[config.mk]
export PLATFORM = asap7
export DESIGN_NAME = key_press_counter
export DESIGN_NICKNAME = d
export VERILOG_FILES = /design/src/rtl/key_press_counter_pkg.sv /design/src/rtl/key_debounce.sv /design/src/rtl/key_press_counter.sv
export SDC_FILE = /design/constraint.sdc
export NUM_CORES = 1
export LEC_CHECK = 0
export BUFFER_PORTS_ARGS = -buffer_cell BUFx4_ASAP7_75t_R
export CORE_MARGIN = 1
export CORE_UTILIZATION = 34
export CORNER = BC
export DETAILED_ROUTE_END_ITERATION = 10
export PLACE_DENSITY = 0.6
export RECOVER_POWER = 25
export SYNTH_ARGS = -nofsm -noshare
export SYNTH_HDL_FRONTEND = slang
export SYNTH_HIERARCHICAL = 1
export SYNTH_MINIMUM_KEEP_SIZE = 0
export SYNTH_SLANG_ARGS = --single-unit
[constraint.sdc]
# times in ps, capacitances in fF
create_clock -name CLOCK_50 -period 445 [get_ports CLOCK_50]
set_input_delay 89 -clock CLOCK_50 [delete_from_list [all_inputs] [get_ports CLOCK_50]]
set_output_delay 89 -clock CLOCK_50 [all_outputs]
set_load 0.5 [all_outputs]
[src/rtl/key_press_counter_pkg.sv]
// Shared types and constants for the pushbutton counter: debounce state
// encoding, key role indices and the debounce timer width.
package key_press_counter_pkg;

  localparam int TIMER_W  = 24;
  localparam int NUM_KEYS = 4;

  localparam int KEY_INC  = 0;
  localparam int KEY_DEC  = 1;
  localparam int KEY_LOAD = 2;
  localparam int KEY_CLR  = 3;

  typedef enum logic [1:0] {
    RELEASED,
    PRESS_WAIT,
    PRESSED,
    RELEASE_WAIT
  } deb_state_e;

endpackage

[src/rtl/key_debounce.sv]
// One pushbutton: two-flop synchronizer followed by a debounce FSM that
// produces a clean pressed level and a single-cycle pulse per accepted press.
module key_debounce
  import key_press_counter_pkg::*;
#(
  parameter int DEBOUNCE_CYCLES = 1000000
) (
  input  logic clk,
  input  logic rst,
  input  logic key_n_i,
  output logic pressed_level_o,
  output logic press_pulse_o
);

  localparam logic [TIMER_W-1:0] TIMER_MAX = TIMER_W'(DEBOUNCE_CYCLES - 1);

  logic               sync1_q, sync2_q;
  logic               pressed;
  deb_state_e         state_q, state_d;
  logic [TIMER_W-1:0] timer_q, timer_d;
  logic               pulse_q, pulse_d;

  assign pressed = ~sync2_q;

  // NOTE: non-blocking assignments make every flop load from pre-edge values,
  // which is what keeps the two synchronizer stages distinct.
  always_ff @(posedge clk) begin
    if (rst) begin
      sync1_q <= 1'b1;
      sync2_q <= 1'b1;
      state_q <= RELEASED;
      timer_q <= '0;
      pulse_q <= 1'b0;
    end else begin
      sync1_q <= key_n_i;
      sync2_q <= sync1_q;
      state_q <= state_d;
      timer_q <= timer_d;
      pulse_q <= pulse_d;
    end
  end

  // NOTE: every output of this block gets a default first, so no path can
  // leave one unassigned and infer a latch.
  always_comb begin
    state_d = state_q;
    timer_d = timer_q;
    pulse_d = 1'b0;
    unique case (state_q)
      RELEASED: begin
        if (pressed) begin
          state_d = PRESS_WAIT;
          timer_d = '0;
        end
      end
      PRESS_WAIT: begin
        if (!pressed) begin
          state_d = RELEASED;
        end else if (timer_q == TIMER_MAX) begin
          state_d = PRESSED;
          pulse_d = 1'b1;
        end else begin
          timer_d = timer_q + 1'b1;
        end
      end
      PRESSED: begin
        if (!pressed) begin
          state_d = RELEASE_WAIT;
          timer_d = '0;
        end
      end
      RELEASE_WAIT: begin
        // A bounce back to pressed resumes the held press without a new pulse.
        if (pressed) begin
          state_d = PRESSED;
        end else if (timer_q == TIMER_MAX) begin
          state_d = RELEASED;
        end else begin
          timer_d = timer_q + 1'b1;
        end
      end
      default: state_d = RELEASED;
    endcase
  end

  assign pressed_level_o = (state_q == PRESSED) || (state_q == RELEASE_WAIT);
  assign press_pulse_o   = pulse_q;

endmodule

[src/rtl/key_press_counter.sv]
// Board top: debounces four pushbuttons and applies clear/load/inc/dec
// commands to a count register displayed on LEDG.
module key_press_counter
  import key_press_counter_pkg::*;
#(
  parameter int DEBOUNCE_CYCLES = 1000000,
  parameter int CNT_W           = 8
) (
  input  logic                CLOCK_50,
  input  logic                RESET,
  input  logic [NUM_KEYS-1:0] KEY,
  input  logic [7:0]          SW,
  output logic [7:0]          LEDG,
  output logic [NUM_KEYS-1:0] LEDR
);

  logic [NUM_KEYS-1:0] press_pulse;
  logic [NUM_KEYS-1:0] pressed_level;
  logic [7:0]          sw_sync1_q, sw_sync2_q;
  logic [CNT_W-1:0]    count_q, count_d;

  for (genvar i = 0; i < NUM_KEYS; i++) begin : g_key
    key_debounce #(
      .DEBOUNCE_CYCLES(DEBOUNCE_CYCLES)
    ) u_key_debounce (
      .clk            (CLOCK_50),
      .rst            (RESET),
      .key_n_i        (KEY[i]),
      .pressed_level_o(pressed_level[i]),
      .press_pulse_o  (press_pulse[i])
    );
  end

  // Simultaneous inc and dec cancel; clear beats load beats either.
  always_comb begin
    count_d = count_q;
    if (press_pulse[KEY_CLR]) begin
      count_d = '0;
    end else if (press_pulse[KEY_LOAD]) begin
      count_d = CNT_W'(sw_sync2_q);
    end else if (press_pulse[KEY_INC] && !press_pulse[KEY_DEC]) begin
      count_d = count_q + CNT_W'(1);
    end else if (press_pulse[KEY_DEC] && !press_pulse[KEY_INC]) begin
      count_d = count_q - CNT_W'(1);
    end
  end

  always_ff @(posedge CLOCK_50) begin
    if (RESET) begin
      sw_sync1_q <= '0;
      sw_sync2_q <= '0;
      count_q    <= '0;
    end else begin
      sw_sync1_q <= SW;
      sw_sync2_q <= sw_sync1_q;
      count_q    <= count_d;
    end
  end

  assign LEDG = count_q[7:0];
  assign LEDR = pressed_level;

endmodule

==> impl_summary.txt, run 1 <==
----------------------------------------------------
[Run status]
  Run status ... completed

[Drt]
  Post-Route WL ... 1.437 mm
  Number of design-rule violations left by the first detailed-router iteration ... ~90
  Number of detailed-routing iterations run before antenna repair ... 3
  Antenna Nets Post-Route ... 0
  DRC errors left ... 0
  Routed len/inst ... 1.723 um
  Total vias in the final route ... 5,770
  Average vias per placed instance ... a little under 7

[Yosys]
  Most common flop cell mapped by yosys ... DFFHQNx1_ASAP7_75t_R
  Cell Area, Synth ... between 90 and 100 um^2
  Most frequent cells after synthesis ... DFFHQNx1_ASAP7_75t_R (140), AND3x1_ASAP7_75t_R (56), OR2x2_ASAP7_75t_R (52)
  Number of synthesized register bits ... 140
  Post-Synthesis Net Count ... 692
  Post-synthesis instance total ... 677
  Yosys top cell area share ... 43.83%
  Part of the Yosys area used for sequential elements ... 43.83%
  Cell type with the largest total area after synthesis ... DFFHQNx1_ASAP7_75t_R
  Fraction of synthesis flops using an asynchronous set or reset pin ... 0%
  Cell with the most instances after synthesis ... DFFHQNx1_ASAP7_75t_R
  Synth Area per Inst ... 0.1376 um^2
  Warnings, synthesis ... 36
  Count of different cell masters after synthesis ... 37
  Top area cells in the synthesized netlist ... DFFHQNx1_ASAP7_75t_R (44%), OAI21x1_ASAP7_75t_R (5.8%), AND3x1_ASAP7_75t_R (5.3%)

[Timing]
  Final slew viol count ... 0
  Ratio of final minimum period to clock period ... 56.96%
  Clock period minus worst slack ... 253.5 ps
  Worst setup margin ... 191.5 ps
  Normalized max-slew margin ... between 60% and 70%
  Setup-violating endpoint count in the final report ... 0
  Maximum clock skew at final layout ... 4.651 ps
  Setup repair after global routing missed its margin ... false
  Actual slew at the worst max-slew pin ... 103.9 ps
  Maximum clock rate ... 3945 MHz
  Total Neg Setup Slack ... 0 ps
  Number of failing hold endpoints at the final stage ... 0

[Place]
  Cell total after placement ... 802
  DP Wirelength ... 997.3 um
  RD Place Congestion ... ~0.53
  Quantity of I/O buffers inserted on ports ... 25
  Post-place setup slack ... a little under 200 ps

[Cells and area]
  Share of post-route cells with drive strength above 1 ... 29.63%
  Count of inserted antenna diode cells ... 0
  Number of standard cells in the final layout excluding fillers ... 834
  Number of nets in the layout ... 714
  Area growth from synthesis to layout ... 12.22%

[CTS]
  TritonCTS sink count ... 140
  Number of buffers inserted during clock tree synthesis ... 17
  Post-cts resize count ... 0
  H-tree level count ... 4
  Maximum buffer depth of the clock tree ... 2
  Total setup buffers inserted after CTS ... 0
  Clock-pin slew on the worst setup and hold paths ... 12 ps
  Clock latency on the worst-skew pair ... ~63 ps
  Hold-fix buffers, CTS ... 0
  TritonCTS clock tree ... built
  Clk Tree Root Cell ... BUFx4_ASAP7_75t_R

[Job]
  Maximum Capacitance Violations ... 0

[Floorplanning]
  Number of ports placed on the die boundary ... 26
  Die width ... about 19 um
  Core Box Area ... 272.2 um^2
  Starting density of the core ... about 34%
  DIE AREA ... 344.2 um^2
  Count of standard-cell rows ... between 60 and 70
  Die Y ... 18.55 um

[Worst setup path]
  Critical path launch point type ... flip-flop
  Maximum fanout along the worst path ... 11
  Worst path arrival time ... 164 ps
  Data required, critical path ... around 360 ps
  Largest stage delay, worst path ... 64 ps
  Crit end category ... output pin
  Delay-heaviest family, CP ... flip-flops
  Chain of cells forming the critical path ... INVx1, BUFx4
  Worst Path Buf+Inv ... 2
  Slowest stage cell, crit path ... DFFHQNx1_ASAP7_75t_R
  Type of the worst setup path ... reg2out

[Min path]
  Hold Path Class ... reg2reg

[Global route]
  GRT M2 Usage ... a little over an eighth
  Overall global routing resource usage ... 5.309%
  Busiest grt layer ... M2
  Total gr overflow ... 0
  GRT M4 Usage ... 1.500%
  Vias in the first global route ... 5,248
  First-pass GRT wire length ... 2.428 mm
  M3 Resource Use GR ... roughly a tenth
  Maximum number of pins on one net before global-route repair ... 28

[Pwr]
  Peak ir drop on the vdd network ... around 0.0031 V
  Pleak ... 67.70 nW
  Ratio of total power to cell area ... 10,910 nW/um^2

----------------------------------------------------
## cells in the final DEF (no fill, tap or decap), types with 3 or more instances in the layout
cell type and instances:
AND3x1_ASAP7_75t_R 56, BUFx12_ASAP7_75t_R 3, AOI21x1_ASAP7_75t_R 5, BUFx24_ASAP7_75t_R 5
AND5x1_ASAP7_75t_R 4, DFFHQNx1_ASAP7_75t_R 140, AO21x1_ASAP7_75t_R 17, OAI21x1_ASAP7_75t_R 46
BUFx10_ASAP7_75t_R 16, BUFx4_ASAP7_75t_R 25, INVx3_ASAP7_75t_R 3, AND4x1_ASAP7_75t_R 25
INVx1_ASAP7_75t_R 40, NAND3x1_ASAP7_75t_R 5, XOR2x2_ASAP7_75t_R 17, OA21x2_ASAP7_75t_R 6
AND2x4_ASAP7_75t_R 5, OA211x2_ASAP7_75t_R 39, OR2x2_ASAP7_75t_R 52, OR4x1_ASAP7_75t_R 27
OR5x1_ASAP7_75t_R 5, XNOR2x2_ASAP7_75t_R 5, NAND2x1_ASAP7_75t_R 51, NOR3x1_ASAP7_75t_R 3
AND2x2_ASAP7_75t_R 21, OR3x1_ASAP7_75t_R 48, INVx5_ASAP7_75t_R 3, NOR2x1_ASAP7_75t_R 23
## registers in the layout, summed over array words and instances, names as in the netlist
| name | count |
|---|---|
| g_key.u_key_debounce/sync2_q | 4 |
| LEDG | 8 |
| sw_sync2_q | 8 |
| g_key.u_key_debounce/sync1_q | 4 |
| sw_sync1_q | 8 |
| g_key.u_key_debounce/state_q | 8 |
| g_key.u_key_debounce/timer_q | 96 |
| g_key.u_key_debounce/press_pulse_o | 4 |
## final cells by class
cell class / count / area (um^2)
clock buffer: 27 / 6.488
clock inverter: 5 / 0.6998
fill: 1285 / 167.6
inverter: 45 / 2.129
multi-input combinational: 470 / 48.32
sequential: 140 / 40.82
tap: 122 / 3.558
timing repair buffer: 25 / 2.522
## metal layers
metal	part of all wire, %	routed length, um
M4	5.5	79
M3	45	646
M7	0	0
M5	2.9	41
M6	0	0
M2	47	670
## cells by family after synthesis
| kind of cell | count (synthesis) | synth area share [%] |
|---|---|---|
| and+or+nand+nor | 326 | 32.93 |
| AOI/OAI and AO/OA | 121 | 14.99 |
| xor gates and xnor gates | 22 | 3.788 |
| buffers and inverters | 67 | 4.242 |
| adders and majority gates | 1 | 0.2191 |
| DFF | 140 | 43.83 |
## worst paths after layout
| kind | start | to | slack (ps) | cells after the start |
|---|---|---|---|---|
| hold reg to reg | g_key[0].u_key_debounce/sync1_q$_SDFF_PP1_ | g_key[0].u_key_debounce/sync2_q$_SDFF_PP1_ | 29 | 1 |
| setup reg to reg | g_key[2].u_key_debounce/timer_q[0]$_SDFFE_PP0P_ | g_key[2].u_key_debounce/timer_q[18]$_SDFFE_PP0P_ | 194 | 6 |
| hold / removal | g_key[0].u_key_debounce/sync1_q$_SDFF_PP1_ | g_key[0].u_key_debounce/sync2_q$_SDFF_PP1_ | 29 | 1 |
| setup / recovery | LEDG[2]$_SDFFE_PP0P_ | LEDG[2] | 192 | 2 |
## power by group
part           internal, W  leakage (nW)   total, W  switching (W)
Clock             0.000425          6.74   0.000633       0.000208
Sequential        0.000478          22.8   0.000480     0.00000213
Combinational   0.00000968          38.2  0.0000269      0.0000172
Total             0.000913          67.7    0.00114       0.000227
## through the flow
stage	utilization (%)	power, W	cell area [um^2]	hold WS (ps)
detailed placement	35.80	0.0005226	97.44	30.83
CTS	38.44	0.001149	104.6	30.08
finish	38.41	0.001141	104.5	29.23
floorplan	-	0.0005167	93.15	30.38
global route	38.41	0.001166	104.5	30.24
global placement	35.80	0.0005227	97.44	31.26
No activity file was read; power rests on OpenSTA's default activity.
==> inputs of run 2 (changes only) <==
==> constraint.sdc (replaced) <==
# times in ps, capacitances in fF
create_clock -name CLOCK_50 -period 250 [get_ports CLOCK_50]
set_input_delay 50 -clock CLOCK_50 [delete_from_list [all_inputs] [get_ports CLOCK_50]]
set_output_delay 50 -clock CLOCK_50 [all_outputs]
set_load 0.5 [all_outputs]
==> run 2 against run 1 <==
Effect of this change:
- power is 60% higher
- final cell count increased by 4.6%
- clock power grew 46%
- non-clock buffer count grew 38
- critical path depth is 4 higher
- worst setup slack got worse by 170 ps
- utilization up 0.60 points
- clock-buffer cell count fell by 5
- critical endpoint is now g_key[2].u_key_debounce/timer_q[18]$_SDFFE_PP0P_
==> impl_summary.txt, run 2 (synthesis results as in run 1) <==
----------------------------------------------------
[Run status]
  Run status ... completed

[Floorplanning]
  Die Y ... 18.55 um (unchanged)
  Die width ... 18.55 um (unchanged)
  Number of ports placed on the die boundary ... 26 (unchanged)
  Count of standard-cell rows ... 61 (unchanged)
  DIE AREA ... 344.2 um^2 (unchanged)
  Core Box Area ... 272.2 um^2 (unchanged)
  Starting density of the core ... 34.23% (unchanged)

[Worst setup path]
  Maximum fanout along the worst path ... 9 (-2)
  Length in cells of the worst reg-to-reg path ... 6 (unchanged)
  Crit end category ... flip-flop
  Type of the worst setup path ... reg2reg
  Critical path launch point type ... flip-flop
  Critical register-to-register path startpoint ... g_key[2].u_key_debounce/timer_q[2]$_SDFFE_PP0P_
  Crit path launch ... g_key[2].u_key_debounce/timer_q[2]$_SDFFE_PP0P_
  Data required, critical path ... 303 ps (-53 ps)
  End of the worst register-to-register path ... g_key[2].u_key_debounce/timer_q[18]$_SDFFE_PP0P_
  R2R Setup Slk ... 17 ps (-177 ps)
  Capture point of the worst path ... g_key[2].u_key_debounce/timer_q[18]$_SDFFE_PP0P_
  Worst path arrival time ... 286 ps (+121 ps)

[CTS]
  Clock-pin slew on the worst setup and hold paths ... 12 ps (about the same)
  Total setup buffers inserted after CTS ... 0 (unchanged)
  Maximum buffer depth of the clock tree ... 2 (unchanged)
  H-tree level count ... 4 (unchanged)
  Post-cts resize count ... 0 (unchanged)
  Hold-fix buffers, CTS ... 0 (unchanged)
  Clk Tree Root Cell ... BUFx4_ASAP7_75t_R
  TritonCTS sink count ... 140 (unchanged)
  Clock latency on the worst-skew pair ... 64 ps (+2 ps)
  Number of buffers inserted during clock tree synthesis ... 17 (unchanged)
  TritonCTS clock tree ... built

[Global route]
  GRT M4 Usage ... 1.330% (-0.17 points)
  M3 Resource Use GR ... 10.15% (+0.75 points)
  Busiest grt layer ... M2
  First-pass GRT wire length ... 2.518 mm (+3.7%)
  GRT M2 Usage ... 13.63% (+0.20 points)
  Total gr overflow ... 0 (unchanged)
  Vias in the first global route ... 5,599 (+6.7%)
  Overall global routing resource usage ... 5.501% (+0.19 points)
  Maximum number of pins on one net before global-route repair ... 24 (-14%)

[Cells and area]
  Number of nets in the layout ... 752 (+5.3%)
  Area occupied by multi-input gates ... 48.38 um^2 (+0.12%)
  Register name with the most flops ... g_key.u_key_debounce/timer_q
  Most common cell after layout, fill and taps aside ... DFFHQNx1_ASAP7_75t_R
  Count of inserted antenna diode cells ... 0 (unchanged)
  Sequential standard cell area ... 40.82 um^2 (unchanged)
  Leading cell types in the layout, fill and taps excluded ... DFFHQNx1_ASAP7_75t_R (140), AND3x1_ASAP7_75t_R (56), OR2x2_ASAP7_75t_R (52)
  Share of post-route cells with drive strength above 1 ... 33.60% (+4.0 points)
  Number of standard cells in the final layout excluding fillers ... 872 (+4.6%)
  Max reg flops ... 96 (unchanged)
  Fill count ... 1,260 (-1.9%)
  Area growth from synthesis to layout ... 13.98%

[Pwr]
  Pleak ... 71.37 nW (+5.4%)
  PnR Total Power ... 0.001829 W (+60%)
  Ratio of total power to cell area ... 17,230 nW/um^2 (+58%)
  Combinational cell fraction of total power ... 2.8% (+0.4 points)
  Clock network fraction of design power ... 50.4% (-5.1 points)
  Switching share of power ... 22.23% (+2.3 points)
  Peak ir drop on the vdd network ... 0.005478 V (+74%)
  Net Switching ... 0.0004066 W (+79%)
  Register share of total power ... 46.7% (+4.6 points)
  Internal ... 0.001422 W (+56%)

[Drt]
  Routed len/inst ... 1.722 um (about the same)
  Number of detailed-routing iterations run before antenna repair ... 3 (unchanged)
  Antenna Nets Post-Route ... 0 (unchanged)
  Number of design-rule violations left by the first detailed-router iteration ... 100 (+14%)
  M4 WL post-DR ... 70 um (-11%)
  Total routed wire length on the M2 layer ... 688 um (+2.7%)
  Post-Route WL ... 1.502 mm (+4.5%)
  M3 WL post-DR ... 703 um (+8.8%)
  Average vias per placed instance ... 6.758 (-2.3%)
  Total vias in the final route ... 5,893 (+2.1%)
  DRC errors left ... 0 (unchanged)

[Timing]
  Setup-violating endpoint count in the final report ... 0 (unchanged)
  Total Neg Setup Slack ... 0 ps (unchanged)
  Ratio of final minimum period to clock period ... between 90% and 100%
  Normalized max-slew margin ... 74.09% (+6.6 points)
  Number of failing hold endpoints at the final stage ... 0 (unchanged)
  Clock period minus worst slack ... 233.1 ps
  Maximum clock rate ... between 4000 and 5000 MHz
  Actual slew at the worst max-slew pin ... 82.92 ps (-20.98 ps)
  Worst hold slack ... 4.520 ps (-24.71 ps)
  Maximum clock skew at final layout ... 6.673 ps (+2.022 ps)
  Setup repair after global routing missed its margin ... false
  Final slew viol count ... 0 (unchanged)

[Place]
  Quantity of I/O buffers inserted on ports ... 25 (unchanged)
  DP Wirelength ... 1.080 mm (+8.3%)
  RD Place Congestion ... 0.5194 (-1.6%)
  Cell total after placement ... 840 (+4.7%)

[Job]
  Maximum Capacitance Violations ... 0 (unchanged)

[Min path]
  Hold Path Class ... in2reg

----------------------------------------------------
## run 2: changes by cell type in the layout (fill, tap and decap cells not counted)
cell	previous run	this run
OR4x1_ASAP7_75t_R	27	23
CKINVDCx5p33_ASAP7_75t_R	1	0
INVx6_ASAP7_75t_R	0	2
BUFx12_ASAP7_75t_R	3	1
OR4x2_ASAP7_75t_R	0	4
BUFx4f_ASAP7_75t_R	2	1
BUFx2_ASAP7_75t_R	1	9
BUFx3_ASAP7_75t_R	0	31
BUFx24_ASAP7_75t_R	5	2
INVx1_ASAP7_75t_R	40	41
INVx3_ASAP7_75t_R	3	6
## run 2: worst max-delay path, stage by stage, from the launching register on
cell,delay [ps]
DFFHQNx1_ASAP7_75t_R,43
OR4x2_ASAP7_75t_R,35
OR3x1_ASAP7_75t_R,23
OR4x1_ASAP7_75t_R,45
OR4x1_ASAP7_75t_R,37
XOR2x2_ASAP7_75t_R,28
AND2x4_ASAP7_75t_R,13
## run 2: layout make-up
cell class	instances	share of cell area (%)
clock inverters	10	0.8514
inverters	45	1.977
clock buffers	22	4.394
well taps	122	3.351
flip-flops and latches	140	38.45
multi-input cells	470	45.56
repair buffers	63	5.411
## run 2: how the worst min path moves through the flow
stage	startpoint	to	slack [ps]	cells after the start
finish	SW[7]	sw_sync1_q[7]$_SDFF_PP0_	5	2
floorplan	g_key[0].u_key_debounce/sync1_q$_SDFF_PP1_	g_key[0].u_key_debounce/sync2_q$_SDFF_PP1_	30	1
detailed placement	g_key[1].u_key_debounce/sync1_q$_SDFF_PP1_	g_key[1].u_key_debounce/sync2_q$_SDFF_PP1_	31	1
global route	SW[7]	sw_sync1_q[7]$_SDFF_PP0_	0.4	2
global placement	g_key[1].u_key_debounce/sync1_q$_SDFF_PP1_	g_key[1].u_key_debounce/sync2_q$_SDFF_PP1_	31	1
CTS	SW[7]	sw_sync1_q[7]$_SDFF_PP0_	4	2
## run 2: per-layer routing
layer  share of wire (%)  vias up
M7                     0        -
M6                     0        0
M5                   2.6        0
M4                   4.7       34
M3                    47      164
M2                    46     3186
M1                     -     2509
## run 2: power by group through the flow
stage               Clock, W  Sequential [W]  Combinational (W)
finish              0.000923        0.000855          0.0000516
global route        0.000960        0.000854          0.0000546
CTS                 0.000934        0.000855          0.0000529
detailed placement         0        0.000881          0.0000528
global placement           0        0.000881          0.0000529
floorplan                  0        0.000881          0.0000385
## run 2: stage by stage
step | instance area [um^2] | utilization, % | setup WS (ps)
2_1_floorplan | 93.15 | - | 10.59
3_3_place_gp | 100.8 | 37.02 | 15.51
3_5_place_dp | 100.8 | 37.02 | 13.67
4_1_cts | 106.3 | 39.07 | 17.82
5_1_grt | 106.2 | 39.01 | 11.84
6_report | 106.2 | 39.01 | 16.91
==> inputs of run 3 (changes only) <==
--- a/config.mk
+++ b/config.mk
@@ -7,10 +7,11 @@
 export LEC_CHECK = 0
 export BUFFER_PORTS_ARGS = -buffer_cell BUFx4_ASAP7_75t_R
 export CORE_MARGIN = 1
-export CORE_UTILIZATION = 34
+export CORE_UTILIZATION = 28
 export CORNER = BC
 export DETAILED_ROUTE_END_ITERATION = 10
-export PLACE_DENSITY = 0.6
+export GPL_ROUTABILITY_DRIVEN = 0
+export PLACE_DENSITY = 0.54
 export RECOVER_POWER = 25
 export SYNTH_ARGS = -nofsm -noshare
 export SYNTH_HDL_FRONTEND = slang
==> run 3 against run 2 <==
Effect of this change:
- largest power group unchanged
- first-iteration DRC count grew 84%
- final cell count rose by 1.8%
- sequential cell count stayed put
- utilization down 6.3 points
- worst setup slack got worse by 1.7 ps
- global-route usage fell by 0.83 points
- cell area increased by 1.6%
- critical endpoint is now g_key[3].u_key_debounce/timer_q[18]$_SDFFE_PP0P_
- power rose by 7.3%
- combinational power down 1%
- via count about the same
- sequential power about the same
==> impl_summary.txt, run 3 (synthesis results as in run 1) <==
----------------------------------------------------
[Global route]
  Overall global routing resource usage ... 4.674% (-0.83 points)
  First-pass GRT wire length ... 2.521 mm (+0.12%)
  Maximum number of pins on one net before global-route repair ... 24 (unchanged)
  Vias in the first global route ... 5,496 (-1.8%)
  Total gr overflow ... 0 (unchanged)

[Worst setup path]
  Data required, critical path ... 303 ps (about the same)
  Maximum fanout along the worst path ... 9 (unchanged)
  Delay-heaviest family, CP ... simple AND/OR/NAND/NOR gates
  Crit end category ... flip-flop
  Worst Path Buf+Inv ... 0 (unchanged)
  Chain of cells forming the critical path ... OR4x2, OR3x1, OR4x1, OR4x1, XOR2x2, AND2x4
  Slowest stage cell, crit path ... DFFHQNx1_ASAP7_75t_R
  Cell type with the highest occurrence count on the critical path ... OR4x1_ASAP7_75t_R
  Type of the worst setup path ... reg2reg
  Critical path launch point type ... flip-flop
  Worst path arrival time ... 288 ps (+3 ps)
  Largest stage delay, worst path ... 46 ps (about the same)

[CTS]
  Clk Tree Root Cell ... BUFx4_ASAP7_75t_R
  Maximum buffer depth of the clock tree ... 2 (unchanged)
  Clock latency on the worst-skew pair ... 63 ps (about the same)
  Clock-pin slew on the worst setup and hold paths ... 14 ps (about the same)
  Hold-fix buffers, CTS ... 0 (unchanged)
  TritonCTS sink count ... 140 (unchanged)
  Number of buffers inserted during clock tree synthesis ... 17 (unchanged)
  TritonCTS clock tree ... built
  Total setup buffers inserted after CTS ... 0 (unchanged)
  H-tree level count ... 4 (unchanged)
  Post-cts resize count ... 0 (unchanged)

[Pwr]
  Peak ir drop on the vdd network ... 0.008798 V (+61%)
  Pleak ... 73.12 nW (+2.5%)
  Ratio of total power to cell area ... 18,190 nW/um^2 (+5.6%)

[Timing]
  Number of failing hold endpoints at the final stage ... 0 (unchanged)
  Setup repair after global routing missed its margin ... false
  Actual slew at the worst max-slew pin ... 81.88 ps (-1.037 ps)
  Total Neg Setup Slack ... 0 ps (unchanged)
  Maximum clock rate ... 4258 MHz (-0.74%)
  Maximum clock skew at final layout ... 5.122 ps (-1.551 ps)
  Normalized max-slew margin ... 74.41% (+0.32 points)
  Clock period minus worst slack ... 234.8 ps (+1.745 ps)
  Setup-violating endpoint count in the final report ... 0 (unchanged)
  Final slew viol count ... 0 (unchanged)
  Ratio of final minimum period to clock period ... 93.94% (+0.70 points)

[Cells and area]
  Leading cell types in the layout, fill and taps excluded ... DFFHQNx1_ASAP7_75t_R (140), AND3x1_ASAP7_75t_R (56), OR2x2_ASAP7_75t_R (52)
  Number of nets in the layout ... 756 (+0.53%)
  Post-layout util ... 32.76% (-6.3 points)
  Max reg flops ... 96 (unchanged)
  Area growth from synthesis to layout ... 15.76%
  Register name with the most flops ... g_key.u_key_debounce/timer_q
  Count of inserted antenna diode cells ... 0 (unchanged)
  Share of post-route cells with drive strength above 1 ... 34.08% (+0.48 points)
  Most common cell after layout, fill and taps aside ... DFFHQNx1_ASAP7_75t_R

[Drt]
  M4 WL post-DR ... 84 um (+20%)
  Number of design-rule violations left by the first detailed-router iteration ... 184 (+84%)
  Post-Route WL ... 1.539 mm (+2.5%)
  DRC errors left ... 0 (unchanged)
  M3 WL post-DR ... 718 um (+2.1%)
  Antenna Nets Post-Route ... 0 (unchanged)
  Average vias per placed instance ... 6.635 (-1.8%)
  Total vias in the final route ... 5,892 (-0.017%)
  Total routed wire length on the M2 layer ... 708 um (+2.9%)
  Routed len/inst ... 1.733 um (+0.62%)
  Number of detailed-routing iterations run before antenna repair ... 3 (unchanged)

[Floorplanning]
  Starting density of the core ... 28.30% (-5.9 points)
  DIE AREA ... 409.6 um^2 (+19%)
  Die Y ... 20.24 um (+9.1%)
  Count of standard-cell rows ... 67 (+9.8%)
  Core Box Area ... 329.2 um^2 (+21%)
  Number of ports placed on the die boundary ... 26 (unchanged)
  Die width ... 20.24 um (+9.1%)

[Place]
  DP Wirelength ... 1.112 mm (+3.0%)
  Quantity of I/O buffers inserted on ports ... 25 (unchanged)

[Job]
  Maximum Capacitance Violations ... 0 (unchanged)

[Run status]
  Run status ... completed

[Min path]
  Hold Path Class ... in2reg

----------------------------------------------------
-- run 3: per-layer routing --
| layer | vias to the layer above | global-route usage [%] | share of wire (%) |
|---|---|---|---|
| M1 | 2517 | - | - |
| M2 | 3173 | 11.53 | 46 |
| M3 | 175 | 8.688 | 47 |
| M4 | 27 | 1.334 | 5.5 |
| M5 | 0 | 1.302 | 1.8 |
| M6 | 0 | 0 | 0 |
| M7 | - | 0 | 0 |
-- run 3: metrics by stage --
stage / instances / hold slack (ps) / area [um^2] / worst slack (ps) / power, W
finish: 888 / 6.714 / 107.8 / 15.16 / 0.001962
global route: 888 / 3.612 / 107.8 / 9.033 / 0.002006
CTS: 888 / 5.114 / 108.0 / 13.49 / 0.001978
detailed placement: 856 / 31.06 / 101.5 / 11.51 / 0.0009341
global placement: 856 / 30.86 / 101.5 / 12.36 / 0.0009341
floorplan: 677 / 30.38 / 93.15 / 10.59 / 0.0009197
-- run 3: cell type report --
class                      count  area [um^2]
multi-input combinational    470        48.38
clock buffer                  28        6.211
timing repair buffer          67        6.094
clock inverter                 4       0.2916
tap                          134        3.907
sequential                   140        40.82
fill                        1475        221.4
inverter                      45        2.129
-- run 3: power breakdown --
group | internal [W] | leakage, nW | switching, W
Combinational | 0.0000192 | 44.2 | 0.0000318
Clock | 0.000703 | 6.16 | 0.000353
Sequential | 0.000852 | 22.8 | 0.00000365
-- run 3: worst paths after layout --
path / from / end / slack (ps) / depth (start not counted)
worst min-delay path: SW[6] / sw_sync1_q[6]$_SDFF_PP0_ / 7 / 2
worst max-delay path: g_key[3].u_key_debounce/timer_q[1]$_SDFFE_PP0P_ / g_key[3].u_key_debounce/timer_q[18]$_SDFFE_PP0P_ / 15 / 6
worst max register to register: g_key[3].u_key_debounce/timer_q[1]$_SDFFE_PP0P_ / g_key[3].u_key_debounce/timer_q[18]$_SDFFE_PP0P_ / 15 / 6
worst min register to register: g_key[1].u_key_debounce/sync1_q$_SDFF_PP1_ / g_key[1].u_key_debounce/sync2_q$_SDFF_PP1_ / 28 / 1
